[src/rtl/dsp_mem_stage.sv]
// Memory-access pipeline stage: passes ALU results through and runs single-word
// loads/stores on the data-memory req/ack bus, stalling execute while busy.
module dsp_mem_stage #(
    parameter int DATA_W  = 16,
    parameter int ADDR_W  = 16,
    parameter int RD_W    = 4,
    parameter int TIMEOUT = 15
) (
    input  logic              clk,
    input  logic              rst,
    input  logic              ex_valid,
    output logic              ex_ready,
    input  logic [DATA_W-1:0] ex_result,
    input  logic [DATA_W-1:0] ex_store_data,
    input  logic              ex_is_load,
    input  logic              ex_is_store,
    input  logic              ex_write_back_en,
    input  logic [RD_W-1:0]   ex_rd,
    output logic              dmem_req,
    output logic              dmem_we,
    output logic [ADDR_W-1:0] dmem_addr,
    output logic [DATA_W-1:0] dmem_wdata,
    input  logic [DATA_W-1:0] dmem_rdata,
    input  logic              dmem_ack,
    output logic [DATA_W-1:0] mem_out,
    output logic              write_back_en,
    output logic [RD_W-1:0]   wb_rd,
    output logic              mem_err
);
    // state | meaning
    // IDLE  | accepting ops; ALU results retire here with one-cycle latency
    // BUSY  | bus transfer outstanding, dmem_req high, execute stalled

    typedef enum logic {IDLE, BUSY} state_t;

    // Terminal count: the TIMEOUT-th BUSY cycle without ack aborts.
    localparam logic [7:0] TERM_CNT = 8'(TIMEOUT - 1);

    state_t            state, state_d;
    logic [7:0]        cnt, cnt_d;
    logic              is_load_q, is_load_d;
    logic              wb_en_q, wb_en_d;
    logic [RD_W-1:0]   rd_q, rd_d;
    logic              we_d;
    logic [ADDR_W-1:0] addr_d;
    logic [DATA_W-1:0] wdata_d;
    logic [DATA_W-1:0] mem_out_d;
    logic [RD_W-1:0]   wb_rd_d;
    logic              write_back_en_d;
    logic              mem_err_d;

    // Request follows the state so a reset drops it in the same instant.
    assign ex_ready = (state == IDLE);
    assign dmem_req = (state == BUSY);

    always_ff @(posedge clk or posedge rst) begin
        if (rst) begin
            state         <= IDLE;
            cnt           <= '0;
            is_load_q     <= 1'b0;
            wb_en_q       <= 1'b0;
            rd_q          <= '0;
            dmem_we       <= 1'b0;
            dmem_addr     <= '0;
            dmem_wdata    <= '0;
            mem_out       <= '0;
            wb_rd         <= '0;
            write_back_en <= 1'b0;
            mem_err       <= 1'b0;
        end else begin
            state         <= state_d;
            cnt           <= cnt_d;
            is_load_q     <= is_load_d;
            wb_en_q       <= wb_en_d;
            rd_q          <= rd_d;
            dmem_we       <= we_d;
            dmem_addr     <= addr_d;
            dmem_wdata    <= wdata_d;
            mem_out       <= mem_out_d;
            wb_rd         <= wb_rd_d;
            write_back_en <= write_back_en_d;
            mem_err       <= mem_err_d;
        end
    end

    always_comb begin
        state_d         = state;
        cnt_d           = cnt;
        is_load_d       = is_load_q;
        wb_en_d         = wb_en_q;
        rd_d            = rd_q;
        we_d            = dmem_we;
        addr_d          = dmem_addr;
        wdata_d         = dmem_wdata;
        mem_out_d       = mem_out;
        wb_rd_d         = wb_rd;
        write_back_en_d = 1'b0;
        mem_err_d       = 1'b0;
        unique case (state)
            IDLE: begin
                if (ex_valid) begin
                    if (ex_is_load || ex_is_store) begin
                        // Store takes priority when both flags are set.
                        state_d   = BUSY;
                        cnt_d     = '0;
                        we_d      = ex_is_store;
                        is_load_d = !ex_is_store;
                        addr_d    = ex_result[ADDR_W-1:0];
                        wdata_d   = ex_store_data;
                        rd_d      = ex_rd;
                        wb_en_d   = ex_write_back_en;
                    end else begin
                        mem_out_d       = ex_result;
                        wb_rd_d         = ex_rd;
                        write_back_en_d = ex_write_back_en;
                    end
                end
            end
            BUSY: begin
                if (dmem_ack) begin
                    state_d = IDLE;
                    cnt_d   = '0;
                    if (is_load_q) begin
                        mem_out_d       = dmem_rdata;
                        wb_rd_d         = rd_q;
                        write_back_en_d = wb_en_q;
                    end
                end else if (cnt == TERM_CNT) begin
                    state_d   = IDLE;
                    cnt_d     = '0;
                    mem_err_d = 1'b1;
                end else begin
                    cnt_d = cnt + 8'd1;
                end
            end
            default: state_d = IDLE;
        endcase
    end
endmodule
[config.mk]
export PLATFORM = ihp-sg13g2
export DESIGN_NAME = dsp_mem_stage
export DESIGN_NICKNAME = d
export VERILOG_FILES = /design/src/rtl/dsp_mem_stage.sv
export SDC_FILE = /design/constraint.sdc
export NUM_CORES = 1
export LEC_CHECK = 0
export BUFFER_PORTS_ARGS = -buffer_cell sg13g2_buf_1
export CAP_MARGIN = 30
export CORE_UTILIZATION = 50
export DETAILED_ROUTE_END_ITERATION = 6
export HOLD_SLACK_MARGIN = 0.05
export PLACE_DENSITY = 0.81
export SYNTH_ARGS = -nofsm -noshare
export SYNTH_HDL_FRONTEND = slang
export SYNTH_SLANG_ARGS = --single-unit
[constraint.sdc]
create_clock -name clk -period 4.2 [get_ports clk]
set_input_delay 0.84 -clock clk [delete_from_list [all_inputs] [get_ports clk]]
set_output_delay 0.84 -clock clk [all_outputs]
set_load 0.02 [all_outputs]
# [Word-level counts from Yosys, hierarchy flattened]
# Cells that the tools add are included.
[totals] word_cells=53 input_bits=59 ff_bits=70
[classes] mux=28 n_reduce_logical=5 n_bitwise=1 n_addsub=1 eq_ne=6
[ops] cell="$mux 16" n=4
[ops] cell="$mux 8" n=4
[ops] cell="$pmux 16 s2" n=1
[ops] cell="$mux 4" n=4
[ops] cell="$pmux 8 s2" n=1
[ops] cell="$mux 1" n=11
[ops] cell="$add 8x1->8 const B" n=1
[ops] cell="$eq 8x4->1 const B" n=1
[ops] cell="$pmux 4 s2" n=1
[ops] cell="$ne 2x2->1 const B" n=3
[ops] cell="$ne 2x1->1 const B" n=2
[ops] cell="$pmux 1 s2" n=2
[ops] cell="$reduce_and 4->1" n=1
[ops] cell="$reduce_and 3->1" n=1
[ops] cell="$reduce_and 2->1" n=1
[ops] cell="$logic_not 1->1" n=1
[ops] cell="$logic_or 1x1->1" n=1
[ops] cell="$not 1->1" n=1

# [Longest topological paths before layout]
# Gate-level depths: netlist of the first run.
[depth] depth_word=4 ltp_mapped=6

# [Worst setup path before layout of the first run]
# No wires, ideal clock.
[synth_path] path_kind="input -> register" startpoint="input port ex_valid" endpoint="register dmem_addr[0]" required_time_ps=4078 path_stages=5 arrival_time_ps=1393 path_slack_ps=2685 setup_time_ps=122 path_cell_list="nor2b_2 -> and2_1 -> buf_8 -> buf_16 -> mux2_1"
[synth_between] elab_chain_len=1
[synth_lines] item="start: declaration" line_no="11" text="input logic ex_valid,"
[synth_lines] item="$reduce_and 3->1 (no line)"
[synth_lines] item="end signal: assignment" line_no="77" text="dmem_addr <= addr_d;"
[synth_lines] item="end: declaration" line_no="21" text="output logic [ADDR_W-1:0] dmem_addr,"
# No other way between the ends.
# A chain may end at the register's enable or synchronous reset.

# [Worst setup path after layout of the first run]
[layout_path] startpoint="input port ex_valid" endpoint="register dmem_addr[8]"
# The elaborated chain is that of the path after synthesis.

==> results of run 1 <==
-- cells in the mapped netlist --
cell type / number / area share
and2_1: 2 / 0.0032
nor2b_2: 1 / 0.0022
buf_1: 1 / 0.0013
or3_1: 2 / 0.0044
nand2_2: 1 / 0.0019
nor2_1: 4 / 0.0051
and3_1: 1 / 0.0022
nor3_1: 1 / 0.0016
or2_1: 1 / 0.0016
buf_16: 5 / 0.040
and4_1: 1 / 0.0025
a221oi_1: 2 / 0.0051
o21ai_1: 10 / 0.016
buf_8: 3 / 0.012
nand2_1: 8 / 0.010
a21oi_2: 1 / 0.0025
nor2b_1: 4 / 0.0064
a21oi_1: 3 / 0.0048
a22oi_1: 4 / 0.0076
nand2b_1: 4 / 0.0064
mux2_1: 77 / 0.24
nand4_1: 3 / 0.0057
nand3_1: 4 / 0.0064
buf_2: 1 / 0.0016
dfrbpq_1: 70 / 0.60
inv_1: 5 / 0.0048
-- state kept, by name, summed over array words and instances, names as in the netlist --
register and count:
mem_err 1, write_back_en 1, dmem_addr 16, dmem_we 1
wb_en_q 1, is_load_q 1, cnt 8, mem_out 16
wb_rd 4, dmem_wdata 16, dmem_req 1, rd_q 4
-- cell type report --
cell class                      instances  share of cell area
Clock buffer                           17              0.0572
Clock inverter                         10             0.00795
Inverter                                5             0.00397
Multi-Input combinational cell        134               0.284
Timing Repair Buffer                  138               0.146
Sequential cell                        70               0.501
-- kinds of logic after synthesis --
family | Yosys count | synth area share
AO/OA/AOI/OAI | 20 | 0.0359
buffers and inverters | 15 | 0.0597
flip-flops | 70 | 0.600
multiplexers | 77 | 0.245
AND/OR/NAND/NOR | 37 | 0.0597
-- power by group through the flow --
stage / logic (mW) / registers [mW] / clock network [mW]
3_5_place_dp: 0.404 / 1.20 / 0
6_report: 0.396 / 1.19 / 0.472
5_1_grt: 0.428 / 1.21 / 0.515
2_1_floorplan: 0.187 / 1.29 / 0
4_1_cts: 0.406 / 1.20 / 0.481
3_3_place_gp: 0.396 / 1.20 / 0
-- critical path, stage by stage --
cell,delay (ps)
buf_1,80
nor2b_2,150
and2_1,180
buf_1,240
buf_1,260
mux2_1,210
-- layer usage --
metal | track usage | up-vias | wire [um]
Metal5 | 0 | - | 0
Metal4 | 0 | 0 | 179
Metal3 | 0.106 | 30 | 4360
Metal2 | 0.201 | 927 | 5950
Metal1 | - | 1140 | -
-- path summary, 6_finish.rpt --
path,start,endpoint,slack (ps)
hold reg to reg,is_load_q$_DFFE_PP0P_,is_load_q$_DFFE_PP0P_,310
setup / recovery,ex_valid,dmem_addr[8]$_DFFE_PP0P_,2440
setup reg to reg,dmem_req$_DFF_PP0_,dmem_addr[8]$_DFFE_PP0P_,2720
max in group asynchronous,rst,write_back_en$_DFF_PP0_,2780
hold / removal,is_load_q$_DFFE_PP0P_,is_load_q$_DFFE_PP0P_,310
min in group asynchronous,rst,dmem_wdata[1]$_DFFE_PP0P_,810
-- cell usage in the layout, fill, tap and decap left out --
| cell type | count |
|---|---|
| or2_1 | 1 |
| and4_1 | 1 |
| buf_1 | 138 |
| buf_4 | 1 |
| or3_1 | 2 |
| nand3_1 | 4 |
| nor2b_2 | 1 |
| nor2_1 | 4 |
| nor2b_1 | 4 |
| a221oi_1 | 2 |
| dfrbpq_1 | 70 |
| nand2b_1 | 4 |
| and3_1 | 1 |
| nand2_1 | 8 |
| mux2_1 | 77 |
| a21oi_2 | 1 |
| inv_1 | 15 |
| nand4_1 | 3 |
| and2_1 | 2 |
| nor3_1 | 1 |
| a22oi_1 | 4 |
| nand2_2 | 1 |
| buf_8 | 16 |
| a21oi_1 | 3 |
| o21ai_1 | 10 |
==> run_results.csv, run 1 <==
group,metric,value,unit
global_routing,antenna_found_initial,0,
drt,dr.pass1.iters,4,
global_routing,grt_max_degree,17,
setup_path,critPathLaunchType,"input pin",
pwr,leakagePower,296,nW
placement,dp_hpwl,8500,um
floorplanning,initial_utilization,0.525,
sta,drv_fanout,1,
cells_and_area,syn_to_final_growth,19.8,%
sta,setup_viol_count_final,0,
drt,drt_iter0_drc,134,
sta,fin_crit_sh,0.419,
cells_and_area,insertedDiodeCount,0,
global_routing,grt.overflow.total,0,
pwr,seqPwrFrac,0.578,
logic_synthesis,synth_nets,278,
cells_and_area,drive_gt1_frac,0.0535,
logic_synthesis,seq_area_frac_synth,0.600,
floorplanning,dieArea,20100,sq um
placement,io_buffers,115,
sta,tightest_slew,255,ps
cells_and_area,stdcell_count,374,
hold_path,hold_path_class,"flip-flop to flip-flop",
sta,tns,0,ps
setup_path,required,4410,ps
drt,post-route-drc-count,0,
sta,rsz0062_at_grt,"false",
logic_synthesis,avgSynthCellArea,26.1,sq um
floorplanning,core_area,10900,sq um
sta,setup_slack,2440,ps
hold_path,min_path_cells,2,
clock_network,postCtsSetupBuffers,0,
setup_path,crit_type,"input pin to flip-flop",
clock_network,cts_tree,"done",
placement,postPlaceCellArea,6400,sq um
drt,vias,2097,
setup_path,crit_fanout,8,
placement,pre_cts_slack,2120,ps
global_routing,grt_pass1_wl,16200,um
drt,wl_per_cell,28.0,um
cells_and_area,final_area,6850,sq um
floorplanning,placementRows,27,
clock_network,cts_root_buf,"buf_4",
sta,finalHoldViolations,0,
pwr,p_per_area,301,nW/um^2
pwr,p_comb_frac,0.192,
pwr,p_switching,0.451,mW
logic_synthesis,synthCells,219,
sta,finalMaxSlewViolations,0,
sta,slew_headroom,0.898,
pwr,peakVddDrop,2.20,mV
drt,routed_wl,10500,um
sta,fmax,0.568,GHz
clock_network,clock_sinks,70,
logic_synthesis,yosysUniqueCellTypes,26,
global_routing,grt_pass1_vias,2296,
placement,gp_congestion,0.522,
placement,placedCellCount,347,
sta,period_needed,1760,ps
global_routing,track_usage,0.0741,
clock_network,cts_buffers,17,
setup_path,arrival,1970,ps
setup_path,reg2reg_depth,6,
sta,finalClockSkew,2.27,ps
outcome,outcome,"complete, but fails checks",
flow_run,drv_cap,0,
cells_and_area,layout.nets,425,
clock_network,cts.path.max_buffers,2,
sta,hold_ws,310,ps
pwr,clockPowerShare,0.229,
floorplanning,die_w,142,um
clock_network,clock_latency,320,ps
clock_network,h-tree-depth,4,
floorplanning,io_pins,116,
pwr,finalPower,2.06,mW
cells_and_area,finish.utilization,0.630,
pwr,swShare,0.219,
logic_synthesis,ys_ff_latch,70,
logic_synthesis,yosys_warnings,1,
floorplanning,die_h,142,um
cells_and_area,fillers,535,
floorplanning,taps,0,
setup_path,cp-end-kind,"flip-flop",
cells_and_area,regArea,3430,sq um
outcome,violations,"max-fanout violations",
clock_network,cts.clk_slew.worst_paths,30,ps
clock_network,ctsHoldBuffers,0,
clock_network,cts_resized,0,
drt,routed_via_density,5.61,
cells_and_area,multi_input_comb_area,1940,sq um
pwr,p_int,1.61,mW
drt,drtAntennaViolNets,0,
logic_synthesis,synth_area,5710,sq um
Note: power is estimated with default switching activity, not from simulation.
==> run 2, diff against run 1 <==
==> constraint.sdc (replaced) <==
create_clock -name clk -period 1.7 [get_ports clk]
set_input_delay 0.34 -clock clk [delete_from_list [all_inputs] [get_ports clk]]
set_output_delay 0.34 -clock clk [all_outputs]
set_load 0.02 [all_outputs]
==> run 2 against run 1 <==
The flow still finishes with violations (max-fanout violations). Non-clock buffer count did not move. Register-to-register slack got worse by 2300 ps. Cell count did not move. First-iteration DRC count did not move. Wire length rose by 2.6%. Core utilization rose by 0.47 points. Highest routed layer unchanged.
==> run_results.csv, run 2 (synthesis results as in run 1) <==
group,metric,value,unit
outcome,outcome,"complete, but fails checks",
outcome,violations,"max-fanout violations",
pwr,seqPwrFrac,0.579,
pwr,clockPowerShare,0.230,
cells_and_area,final_common_cell,"buf_1",
clock_network,cts.clk_slew.worst_paths,30,ps
clock_network,cts_root_buf,"buf_4",
drt,vias,2096,
setup_path,critPathLaunch,"dmem_req$_DFF_PP0_",
drt,metal3WireLength,4650,um
global_routing,grt_max_degree,17,
placement,placedCellCount,347,
global_routing,grt_pass1_vias,2381,
placement,io_buffers,115,
sta,drv_fanout,1,
floorplanning,dieArea,20100,sq um
sta,tightest_slew,257,ps
sta,slew_headroom,0.897,
cells_and_area,layout.nets,425,
sta,period_needed,1380,ps
pwr,p_per_area,740,nW/um^2
placement,dp_hpwl,8680,um
flow_run,drv_cap,0,
pwr,p_comb_frac,0.191,
floorplanning,io_pins,116,
clock_network,ctsHoldBuffers,0,
setup_path,r2r_slack,450,ps
cells_and_area,layout_common_cells,"130 x buf_1, 77 x mux2_1, 70 x dfrbpq_1, 18 x buf_8, 14 x inv_1",
drt,wl_per_cell,28.8,um
setup_path,cp-end-kind,"primary output",
drt,wl_metal2,5990,um
placement,gp_congestion,0.519,
drt,routed_via_density,5.60,
global_routing,grt.overflow.total,0,
pwr,peakVddDrop,11.0,mV
pwr,p_int,3.98,mW
clock_network,clock_latency,330,ps
clock_network,cts_buffers,17,
pwr,leakagePower,296,nW
drt,drt_iter0_drc,134,
floorplanning,core_area,10900,sq um
global_routing,grt_pass1_wl,16600,um
drt,drtAntennaViolNets,0,
drt,routed_wl,10800,um
cells_and_area,stdcell_count,374,
setup_path,r2r_end,"mem_out[1]$_DFFE_PP0P_",
sta,finalMaxSlewViolations,0,
cells_and_area,syn_to_final_growth,20.7,%
pwr,p_switching,1.12,mW
clock_network,cts_tree,"done",
drt,wl_metal4,126,um
setup_path,required,1360,ps
pwr,swShare,0.220,
clock_network,postCtsSetupBuffers,0,
global_routing,track_usage,0.0765,
setup_path,arrival,1040,ps
floorplanning,die_h,142,um
cells_and_area,finish.utilization,0.634,
clock_network,clock_sinks,70,
floorplanning,placementRows,27,
global_routing,antenna_found_initial,0,
drt,dr.pass1.iters,4,
hold_path,hold_path_class,"input pin to flip-flop",
sta,setup_viol_count_final,0,
cells_and_area,insertedDiodeCount,0,
floorplanning,taps,0,
cells_and_area,top_regs,"dmem_addr: 16 flops, dmem_wdata: 16 flops, mem_out: 16 flops",
floorplanning,initial_utilization,0.525,
drt,post-route-drc-count,0,
sta,tns,0,ps
sta,finalClockSkew,2.57,ps
sta,fmax,0.723,GHz
setup_path,r2r_start,"dmem_req$_DFF_PP0_",
clock_network,h-tree-depth,4,
setup_path,crit_end,"ex_ready",
setup_path,critPathLaunchType,"flip-flop",
sta,finalHoldViolations,0,
sta,fin_crit_sh,0.814,
cells_and_area,drive_gt1_frac,0.0775,
clock_network,cts_resized,0,
sta,rsz0062_at_grt,"false",
clock_network,cts.path.max_buffers,2,
floorplanning,die_w,142,um
setup_path,crit_fanout,8,
setup_path,reg2reg_depth,4,
setup_path,crit_type,"flip-flop to primary output",
## run 2: layout make-up
type / instances / area [sq um]
clock buffers: 17 / 392
clock inverters: 10 / 54.4
fillers: 530 / 3980
repair buffers: 138 / 1050
multi-input cells: 134 / 1940
flip-flops and latches: 70 / 3430
inverters: 5 / 29.0
## run 2: worst max-delay path: stages (launching register included)
cell and delay, ps:
dfrbpq_1 290, buf_1 220, inv_1 80, buf_1 120
## run 2: power by group through the flow
stage               logic (mW)  clock network, mW  registers, mW
finish                   0.978               1.17           2.96
global route              1.06               1.27           3.00
CTS                       1.00               1.20           2.96
detailed placement       0.997                  0           2.98
global placement         0.983                  0           2.97
floorplan                0.461                  0           3.18
## run 2: layer usage
layer,up-vias,global-route usage,share of wire
Metal1,1140,-,-
Metal4,0,0.000923,0.012
Metal5,-,0,0
Metal3,30,0.117,0.43
Metal2,926,0.198,0.56
## run 2: how the worst min path moves through the flow
stage	to	cells past startpoint	start
detailed placement	dmem_we$_DFFE_PP0P_	2	dmem_we$_DFFE_PP0P_
floorplan	is_load_q$_DFFE_PP0P_	2	is_load_q$_DFFE_PP0P_
global placement	cnt[7]$_DFFE_PP0P_	2	cnt[7]$_DFFE_PP0P_
CTS	is_load_q$_DFFE_PP0P_	2	ex_is_store
finish	is_load_q$_DFFE_PP0P_	2	ex_is_store
global route	dmem_wdata[5]$_DFFE_PP0P_	2	ex_store_data[5]
## run 2: stage by stage
step	hold WS [ps]	area [sq um]	setup WS (ps)	power (mW)
floorplan	274	5720	545	3.64
finish	180	6900	317	5.11
detailed placement	298	6450	302	3.97
global route	168	6900	197	5.33
CTS	169	6900	282	5.16
global placement	294	6450	332	3.95
==> run 3, diff against run 2 <==
==> constraint.sdc (replaced) <==
create_clock -name clk -period 1.3 [get_ports clk]
set_input_delay 0.26 -clock clk [delete_from_list [all_inputs] [get_ports clk]]
set_output_delay 0.26 -clock clk [all_outputs]
set_load 0.02 [all_outputs]
==> run 3 against run 2 <==
The run still ends with max-fanout violations unresolved. Combinational power rose by 34%. Via count up 3.1%. Count of clock-buffer cells in the layout unchanged. Register-to-register slack worse by 250 ps. Critical path depth rose by 1. Setup slack lost 110 ps. Flip-flop and latch count unchanged. Die area is the same. Core utilization is 0.77 points higher. Sequential power increased by 30%. Non-clock buffer count grew 5. Total power is 32% higher. Critical path type is now flip-flop to flip-flop. Highest routed layer unchanged.
==> run_results.csv, run 3 (synthesis results as in run 1) <==
group,metric,value,unit
outcome,outcome,"complete, but fails checks",
outcome,violations,"max-fanout violations",
global_routing,antenna_found_initial,0,
setup_path,slowest_stage,"dfrbpq_1",
sta,period_needed,1100,ps
floorplanning,taps,0,
drt,routed_wl,11400,um
drt,routed_via_density,5.70,
setup_path,critPathLaunchType,"flip-flop",
cells_and_area,final_common_cell,"buf_1",
setup_path,slowest_delay,280,ps
cells_and_area,drive_gt1_frac,0.0950,
cells_and_area,layout_common_cells,"128 x buf_1, 77 x mux2_1, 70 x dfrbpq_1, 20 x buf_8, 14 x inv_1",
drt,drt_iter0_drc,158,
clock_network,cts_buffers,17,
hold_path,hold_end,"is_load_q$_DFFE_PP0P_",
pwr,peakVddDrop,10.7,mV
setup_path,r2r_start,"dmem_req$_DFF_PP0_",
sta,tns,0,ps
sta,fmax,0.913,GHz
floorplanning,initial_utilization,0.525,
pwr,leakagePower,293,nW
drt,post-route-drc-count,0,
global_routing,grt.overflow.total,0,
placement,gp_congestion,0.520,
global_routing,track_usage,0.0805,
setup_path,cp-end-kind,"flip-flop",
clock_network,ctsHoldBuffers,0,
clock_network,postCtsSetupBuffers,0,
flow_run,drv_cap,0,
floorplanning,die_w,142,um
sta,rsz0062_at_grt,"false",
cells_and_area,fillers,510,
setup_path,arrival,1310,ps
sta,drv_fanout,1,
clock_network,cts_tree,"done",
hold_path,hold_path_class,"input pin to flip-flop",
global_routing,grt_max_degree,17,
sta,finalMaxSlewViolations,0,
drt,drtAntennaViolNets,0,
floorplanning,dieArea,20100,sq um
sta,setup_viol_count_final,0,
clock_network,cts.clk_slew.worst_paths,30,ps
clock_network,clock_latency,330,ps
global_routing,grt_pass1_vias,2375,
hold_path,min_path_cells,2,
sta,finalClockSkew,7.81,ps
clock_network,cts_resized,0,
cells_and_area,syn_to_final_growth,22.2,%
sta,slew_headroom,0.916,
clock_network,cts.path.max_buffers,2,
placement,io_buffers,115,
sta,finalHoldViolations,0,
floorplanning,core_area,10900,sq um
cells_and_area,layout.nets,430,
clock_network,clock_sinks,70,
cells_and_area,top_regs,"dmem_addr: 16 flops, dmem_wdata: 16 flops, mem_out: 16 flops",
cells_and_area,insertedDiodeCount,0,
setup_path,r2r_end,"mem_out[11]$_DFFE_PP0P_",
sta,fin_crit_sh,0.843,
pwr,p_per_area,963,nW/um^2
drt,wl_per_cell,29.9,um
floorplanning,placementRows,27,
drt,dr.pass1.iters,4,
placement,placedCellCount,352,
hold_path,min_from,"ex_is_store",
global_routing,grt_pass1_wl,17400,um
setup_path,required,1510,ps
clock_network,h-tree-depth,4,
drt,vias,2160,
cells_and_area,finish.utilization,0.642,
floorplanning,io_pins,116,
clock_network,cts_root_buf,"buf_4",
setup_path,r2r_slack,200,ps
setup_path,crit_type,"flip-flop to flip-flop",
floorplanning,die_h,142,um
sta,tightest_slew,211,ps
cells_and_area,stdcell_count,379,
setup_path,reg2reg_depth,4,
placement,dp_hpwl,9060,um
setup_path,crit_fanout,8,
setup_path,cp_cell_sequence,"buf_2 > buf_2 > mux2_1 > mux2_1",
-- run 3: area by class of cell --
cell class | instances | area [sq um] | share of cell area
flip-flops and latches | 70 | 3430 | 0.491
multi-input cells | 134 | 1940 | 0.278
repair buffers | 143 | 1130 | 0.162
clock buffers | 17 | 392 | 0.0561
clock inverters | 10 | 54.4 | 0.00780
inverters | 5 | 29.0 | 0.00416
-- run 3: worst max path at each step --
stage | start | end | slack [ps] | cells after the start
2_1_floorplan | rst | cnt[0]$_DFFE_PP0P_ | 220 | 1
3_3_place_gp | ex_valid | dmem_addr[11]$_DFFE_PP0P_ | 130 | 6
3_5_place_dp | ex_valid | dmem_addr[2]$_DFFE_PP0P_ | 90 | 6
4_1_cts | dmem_req$_DFF_PP0_ | mem_out[4]$_DFFE_PP0P_ | 200 | 4
5_1_grt | dmem_req$_DFF_PP0_ | dmem_addr[2]$_DFFE_PP0P_ | 120 | 5
6_report | dmem_req$_DFF_PP0_ | mem_out[11]$_DFFE_PP0P_ | 200 | 4
-- run 3: worst max-delay path, delay by kind of cell, from the launching register on --
family | cells | cell delay (ps)
multiplexers | 2 | 330
flip-flops | 1 | 280
buffers and inverters | 2 | 380
-- run 3: metrics by stage --
stage                     area [sq um]  setup WS, ps  hold WS [ps]  total power [mW]
after floorplan                   5720           225           274              4.76
after global placement            6540           131           295              5.18
after detailed placement          6540          88.8           298              5.23
after CTS                         6980           198           102              6.78
after global routing              6980           123          78.3              7.01
final                             6980           205           104              6.72
-- run 3: metal layers --
metal | vias to the layer above | wire (um) | GRT usage
Metal1 | 1160 | - | -
Metal2 | 951 | 6180 | 0.212
Metal3 | 49 | 4850 | 0.118
Metal4 | 0 | 319 | 0.00300
Metal5 | - | 0 | 0
-- run 3: report_power, final --
group,switching (mW),internal (mW)
clock network,0.593,0.949
logic,0.700,0.614
registers,0.201,3.66
